[src/rtl/tetris_pkg.sv]
// Shared board geometry, line-clear FSM encoding and the per-clear score table.
package tetris_pkg;
    localparam int ROWS   = 20;
    localparam int COLS   = 10;
    localparam int ROW_AW = 5;

    typedef enum logic [2:0] {
        S_IDLE,
        S_ARMED,
        S_READ,
        S_CHECK,
        S_FILL,
        S_DONE
    } lce_state_e;

    // Points awarded for a single operation that cleared cnt rows.
    function automatic logic [3:0] score_inc(input int unsigned cnt);
        if (cnt >= 4)      return 4'd8;
        else if (cnt == 3) return 4'd5;
        else if (cnt == 2) return 4'd3;
        else if (cnt == 1) return 4'd1;
        else               return 4'd0;
    endfunction
endpackage

[src/rtl/line_clear_engine_if.sv]
// Board RAM port bundle: engine drives addresses/writes, RAM returns read data.
interface line_clear_engine_if
    import tetris_pkg::*;
#(
    parameter int AW = tetris_pkg::ROW_AW,
    parameter int DW = tetris_pkg::COLS
);
    logic [AW-1:0] rd_addr;
    logic [DW-1:0] rd_data;
    logic          wr_en;
    logic [AW-1:0] wr_addr;
    logic [DW-1:0] wr_data;

    modport master (output rd_addr, wr_en, wr_addr, wr_data, input rd_data);
    modport slave  (input rd_addr, wr_en, wr_addr, wr_data, output rd_data);
endinterface

[src/rtl/lce_score_acc.sv]
// Saturating 16-bit score accumulator, loaded once per completed line-clear op.
module lce_score_acc
    import tetris_pkg::*;
#(
    parameter int CW = tetris_pkg::ROW_AW
) (
    input  logic          clk,
    input  logic          rst_n,
    input  logic          load,
    input  logic [CW-1:0] cnt,
    output logic [15:0]   score
);
    logic [15:0] score_q;
    logic [16:0] sum;

    assign sum = {1'b0, score_q} + {13'b0, score_inc(32'(cnt))};

    always_ff @(posedge clk or negedge rst_n) begin
        if (!rst_n)    score_q <= '0;
        else if (load) score_q <= sum[16] ? 16'hFFFF : sum[15:0];
    end

    assign score = score_q;
endmodule

[src/rtl/line_clear_engine.sv]
// Drops full board rows bottom-to-top, compacts the rest and zero-fills the top.
// Score accumulator is built only when LINE_CLEAR_SCORE_EN is defined.
module line_clear_engine #(
    parameter int ROWS   = tetris_pkg::ROWS,
    parameter int COLS   = tetris_pkg::COLS,
    parameter int ROW_AW = tetris_pkg::ROW_AW
) (
    input  logic                clk,
    input  logic                rst_n,
    input  logic                remove_1,
    input  logic                remove_2,
    output logic                remove_2_finish,
    output logic                busy,
    line_clear_engine_if.master ram,
    output logic [2:0]          lines_cleared,
    output logic [15:0]         score
);
    import tetris_pkg::*;

    localparam logic [ROW_AW-1:0] TOP_ROW = ROW_AW'(ROWS - 1);

    lce_state_e        state;
    logic [ROW_AW-1:0] src, dst, cnt, cnt_nxt;
    logic              row_full;

    assign row_full = &ram.rd_data;
    // The row just checked must count before deciding whether any fill is needed.
    assign cnt_nxt  = cnt + ROW_AW'(row_full);

    always_ff @(posedge clk or negedge rst_n) begin
        if (!rst_n) begin
            state           <= S_IDLE;
            src             <= TOP_ROW;
            dst             <= TOP_ROW;
            cnt             <= '0;
            busy            <= 1'b0;
            remove_2_finish <= 1'b0;
            lines_cleared   <= '0;
        end else begin
            remove_2_finish <= 1'b0;
            case (state)
                S_IDLE: if (remove_1) begin
                    state <= S_ARMED;
                    busy  <= 1'b1;
                    cnt   <= '0;
                    src   <= TOP_ROW;
                    dst   <= TOP_ROW;
                end
                S_ARMED: if (remove_2) state <= S_READ;
                S_READ: begin
                    if (!remove_2) begin
                        state <= S_IDLE;
                        busy  <= 1'b0;
                    end else begin
                        state <= S_CHECK;
                    end
                end
                S_CHECK: begin
                    cnt <= cnt_nxt;
                    if (!row_full) dst <= dst - 1'b1;
                    if (!remove_2) begin
                        state <= S_IDLE;
                        busy  <= 1'b0;
                    end else if (src == '0) begin
                        if (cnt_nxt == '0) begin
                            state           <= S_DONE;
                            remove_2_finish <= 1'b1;
                        end else begin
                            state <= S_FILL;
                        end
                    end else begin
                        src   <= src - 1'b1;
                        state <= S_READ;
                    end
                end
                S_FILL: begin
                    if (!remove_2) begin
                        state <= S_IDLE;
                        busy  <= 1'b0;
                    end else if (dst == '0) begin
                        state           <= S_DONE;
                        remove_2_finish <= 1'b1;
                    end else begin
                        dst <= dst - 1'b1;
                    end
                end
                S_DONE: begin
                    lines_cleared <= (cnt > ROW_AW'(7)) ? 3'd7 : cnt[2:0];
                    state         <= S_IDLE;
                    busy          <= 1'b0;
                end
                default: begin
                    state <= S_IDLE;
                    busy  <= 1'b0;
                end
            endcase
        end
    end

    // Kept rows move down only when a gap exists; FILL blanks the vacated top rows.
    always_comb begin
        ram.rd_addr = '0;
        ram.wr_en   = 1'b0;
        ram.wr_addr = '0;
        ram.wr_data = '0;
        if (state == S_READ || state == S_CHECK) ram.rd_addr = src;
        if (state == S_CHECK && !row_full && src != dst) begin
            ram.wr_en   = 1'b1;
            ram.wr_addr = dst;
            ram.wr_data = ram.rd_data;
        end
        if (state == S_FILL) begin
            ram.wr_en   = 1'b1;
            ram.wr_addr = dst;
        end
    end

`ifdef LINE_CLEAR_SCORE_EN
    lce_score_acc #(.CW(ROW_AW)) u_score (
        .clk   (clk),
        .rst_n (rst_n),
        .load  (state == S_DONE),
        .cnt   (cnt),
        .score (score)
    );
`else
    assign score = '0;
`endif
endmodule

[src/flat_wrapper.sv]
// flat-port wrapper written by rule: the top's interface ports become plain ports
module line_clear_engine_flat import tetris_pkg::*;
#(
    parameter int ROWS   = tetris_pkg::ROWS,
    parameter int COLS   = tetris_pkg::COLS,
    parameter int ROW_AW = tetris_pkg::ROW_AW
)
  (clk, rst_n, remove_1, remove_2, remove_2_finish, busy, lines_cleared, score, ram_rd_addr, ram_wr_en, ram_wr_addr, ram_wr_data, ram_rd_data);
  line_clear_engine_if #(.AW(5), .DW(COLS)) ram_i ();
  input  logic clk;
  input  logic rst_n;
  input  logic remove_1;
  input  logic remove_2;
  output logic remove_2_finish;
  output logic busy;
  output logic [2:0] lines_cleared;
  output logic [15:0] score;
  output wire logic [$bits(ram_i.rd_addr)-1:0] ram_rd_addr;
  output wire logic [$bits(ram_i.wr_en)-1:0] ram_wr_en;
  output wire logic [$bits(ram_i.wr_addr)-1:0] ram_wr_addr;
  output wire logic [$bits(ram_i.wr_data)-1:0] ram_wr_data;
  input wire logic [$bits(ram_i.rd_data)-1:0] ram_rd_data;
  assign ram_rd_addr = ram_i.rd_addr;
  assign ram_wr_en = ram_i.wr_en;
  assign ram_wr_addr = ram_i.wr_addr;
  assign ram_wr_data = ram_i.wr_data;
  assign ram_i.rd_data = ram_rd_data;
  line_clear_engine #(.ROWS(ROWS), .COLS(COLS), .ROW_AW(ROW_AW)) u_core (.clk(clk), .rst_n(rst_n), .remove_1(remove_1), .remove_2(remove_2), .remove_2_finish(remove_2_finish), .busy(busy), .ram(ram_i), .lines_cleared(lines_cleared), .score(score));
endmodule
[config.mk]
export PLATFORM = asap7
export DESIGN_NAME = line_clear_engine_flat
export DESIGN_NICKNAME = d
export VERILOG_FILES = /design/src/rtl/tetris_pkg.sv /design/src/rtl/line_clear_engine_if.sv /design/src/rtl/lce_score_acc.sv /design/src/rtl/line_clear_engine.sv /design/src/flat_wrapper.sv
export SDC_FILE = /design/constraint.sdc
export NUM_CORES = 1
export LEC_CHECK = 0
export CORE_MARGIN = 2
export CORE_UTILIZATION = 52
export CORNER = TC
export CTS_BUF_LIST = BUFx8_ASAP7_75t_R
export DETAILED_ROUTE_END_ITERATION = 8
export DONT_BUFFER_PORTS = 1
export HOLD_SLACK_MARGIN = 5.0
export PLACE_DENSITY = 0.7
export REMOVE_ABC_BUFFERS = 1
export SLEW_MARGIN = 25
export SYNTH_ARGS = -nofsm -noshare
export SYNTH_HDL_FRONTEND = slang
export SYNTH_SLANG_ARGS = --single-unit
export TNS_END_PERCENT = 30
[constraint.sdc]
# times in ps, capacitances in fF
create_clock -name clk -period 420 [get_ports clk]
set_clock_uncertainty 5 [all_clocks]
set_input_delay 63 -clock clk [delete_from_list [all_inputs] [get_ports clk]]
set_output_delay 63 -clock clk [all_outputs]
set_load 2 [all_outputs]
==> flow_summary.yaml <==
status:
  outcome: "completed"
power:
  leakagePower_nw: 19.39
  p_int_uw: 129.5
  totalPowerFinal_uw: 222.5
  power_density_nw_per_um2: 8222
  net-switching-power_uw: 92.94
  clock_power_share: 0.201
  swShare: 0.4177
  ir_worst_vdd_uv: 1820
  p_seq_frac: 0.345
  p_comb_frac: 0.454
layout:
  area_growth_syn_to_layout_pct: 7.532
  drive_above_1_share: 0.2000
  regArea_um2: 8.719
  nNetsFinal: 240
  n_antenna_cell: 0
  multi_input_area_um2: 13.31
  fin_area_um2: 27.06
  nFillCells: 273
setup_path:
  rrSetupSlack_ps: 109
  slowest_delay_ps: 89
  crit_chain: "XNOR2x2 > AND5x1 > NOR3x1 > NOR2x1 > NOR2x1"
  required_ps: 352
  cp_common_cell: "NOR2x1"
  cpMaxStageDelayCell: "DFFASRHQNx1"
  endpoint_kind: "primary output"
  cp-start-kind: "register"
  arrival_ps: 332
  worstSetupPathType: "reg -> out"
  cp_max_fo: 11
cts:
  cts_resized: 0
  worstSkewPairLatency_ps: 46
  clk_pin_slew_ps: 17
  postCtsSetupBuffers: 0
  cts_sinks: 23
  clockBufferDepth: 2
  cts_hold_buf: 1
  cts_tree: "done"
  cts_root_buffer: "BUFx8"
  numCtsBuffers: 3
  htreeDepth: 1
detailed_routing:
  drt-vias-per-instance: 6.611
  wl_per_cell_um: 1.916
  drtIter0Drc: 54
  ant_nets: 0
  drtPass1Iterations: 4
  num_vias: 1818
  wirelength_um: 527
  drc: 0
sta:
  clock.fmax_mhz: 2502
  period_minus_slack_ps: 399.7
  slew_violations: 0
  setup_tns_ps: 0
  setup_viol: 0
  relSlewSlack: 0.6549
  rsz0062_at_grt: "no"
  final_hold_viol_count: 0
  worstMarginPinSlew_ps: 110.4
  post-route-period-util: 0.9516
synthesis:
  ys_seq_area_frac: 0.3465
  ys.flop_type: "DFFASRHQNx1"
  syn_avg_cell_area_um2: 0.1222
  yosys_warnings: 1
  async_reset_ff_frac: 1.000
  synth_cells: 206
  ys_types: 29
  synth_area_um2: 25.17
  ys_ff_latch: 23
placed_design:
  portBuffers: 0
  place.gp.congestion: 0.5481
  place_hpwl_um: 428.6
  placed_area_um2: 26.42
global_routing:
  grtUsageTotal: 0.05351
  grt_max_degree: 24
  grt_pass1_vias: 1720
  grt_pass1_wl_um: 857
  gr-total-overflow: 0
die:
  ios: 56
  dieHeight_um: 10.96
  die_w_um: 10.96
  rows: 25
  die-area_um2: 120.0
  coreArea_um2: 46.29
  initial_utilization: 0.5436
hold_path:
  hold_path_class: "in -> reg"
flow_run:
  max_cap_violations: 0
==> layer usage <==
layer  global-route usage  part of all wire  vias up  wire [µm]
M6                      0                 0        0          0
M7                      0                 0        -          0
M4                0.01419             0.072       44         38
M2                 0.1143              0.36      965        190
M5                0.02341             0.072        0         38
M1                      -                 -      686          -
M3                 0.1075              0.49      123        259
==> state kept, by name, summed over array words and instances, names as in the netlist <==
register	count
u_core.cnt	5
u_core.src	5
u_core.dst	5
u_core.lines_cleared	3
u_core.remove_2_finish	1
u_core.state	3
u_core.busy	1
==> logic make-up (layout without fill, tap and decap cells) <==
| logic type | Yosys count | count (layout) | share of synthesized area |
|---|---|---|---|
| other | 2 | 39 | 0.003476 |
| buffers and inverters | 49 | 31 | 0.1211 |
| xor gates and xnor gates | 5 | 5 | 0.03187 |
| and+or+nand+nor | 81 | 81 | 0.2995 |
| DFF | 23 | 23 | 0.3465 |
| AOI/OAI and AO/OA | 46 | 46 | 0.1976 |
==> Yosys cell counts, types with 2 or more instances <==
master | number | share of area
AND4x1 | 10 | 0.041
OAI21x1 | 2 | 0.0093
BUFx2 | 21 | 0.061
BUFx3 | 2 | 0.0070
NOR3x1 | 2 | 0.013
NAND2x1 | 11 | 0.038
BUFx6f | 2 | 0.012
INVx1 | 24 | 0.042
AND5x1 | 4 | 0.019
AO32x1 | 4 | 0.019
NOR2x1 | 13 | 0.045
OA21x2 | 8 | 0.032
OA211x2 | 4 | 0.019
OR3x1 | 5 | 0.017
XNOR2x2 | 5 | 0.032
AOI22x1 | 2 | 0.012
AND2x2 | 18 | 0.063
AOI21x1 | 9 | 0.042
AO21x1 | 14 | 0.049
OR2x2 | 2 | 0.0070
AND3x1 | 14 | 0.049
DFFASRHQNx1 | 23 | 0.35
==> final cells by class <==
cell class                 instances  share of cell area
tie                               39             0.06304
timing repair buffer               3            0.009159
clock buffer                       3             0.01940
clock inverter                     1            0.001616
tap                               50             0.05388
sequential                        23              0.3222
multi-input combinational        132              0.4919
inverter                          24             0.03879
==> power groups by stage <==
stage	clock (mW)	combinational, mW	sequential, mW
final	0.0448	0.101	0.0768
after global routing	0.0480	0.107	0.0779
after CTS	0.0457	0.101	0.0768
after detailed placement	0	0.0998	0.0781
after global placement	0	0.0991	0.0778
after floorplan	0	0.0911	0.0750
==> cell usage in the layout (no fill, tap or decap), drive strengths merged, types with 5 or more instances in the layout <==
cell type / instances
AND2: 18
AND3: 14
AND4: 10
AO21: 14
AOI21: 9
BUF: 6
DFFASRHQN: 23
INV: 25
NAND2: 11
NOR2: 13
OA21: 8
OR3: 5
TIEHI: 23
TIELO: 16
XNOR2: 5
==> critical path: cells and delay by family, from the launching register on <==
family	cells	cell delay, ps
AND/OR/NAND/NOR	4	156
flip-flops	1	89
XOR/XNOR	1	39
==> final timing paths <==
path,cells after the start,startpoint,to
worst max-delay path,5,u_core.dst[0],ram_wr_addr[4]
worst min-delay path,1,remove_2,u_core.state[1]
worst max register to register,6,u_core.state[0],u_core.dst[3]
worst min register to register,1,u_core.lines_cleared[0],u_core.lines_cleared[0]
max in group asynchronous,1,rst_n,u_core.dst[1]
min in group asynchronous,1,rst_n,u_core.lines_cleared[0]
==> stage by stage <==
step	std cells	hold slack (ps)	worst slack, ps	utilization
finish	275	11.74	20.33	0.5846
global route	275	11.34	7.439	0.5846
CTS	275	11.54	19.25	0.5846
detailed placement	270	34.38	70.62	0.5707
global placement	270	34.33	73.66	0.5707
floorplan	218	31.33	48.12	-
Power figures use the tool's default switching activity.
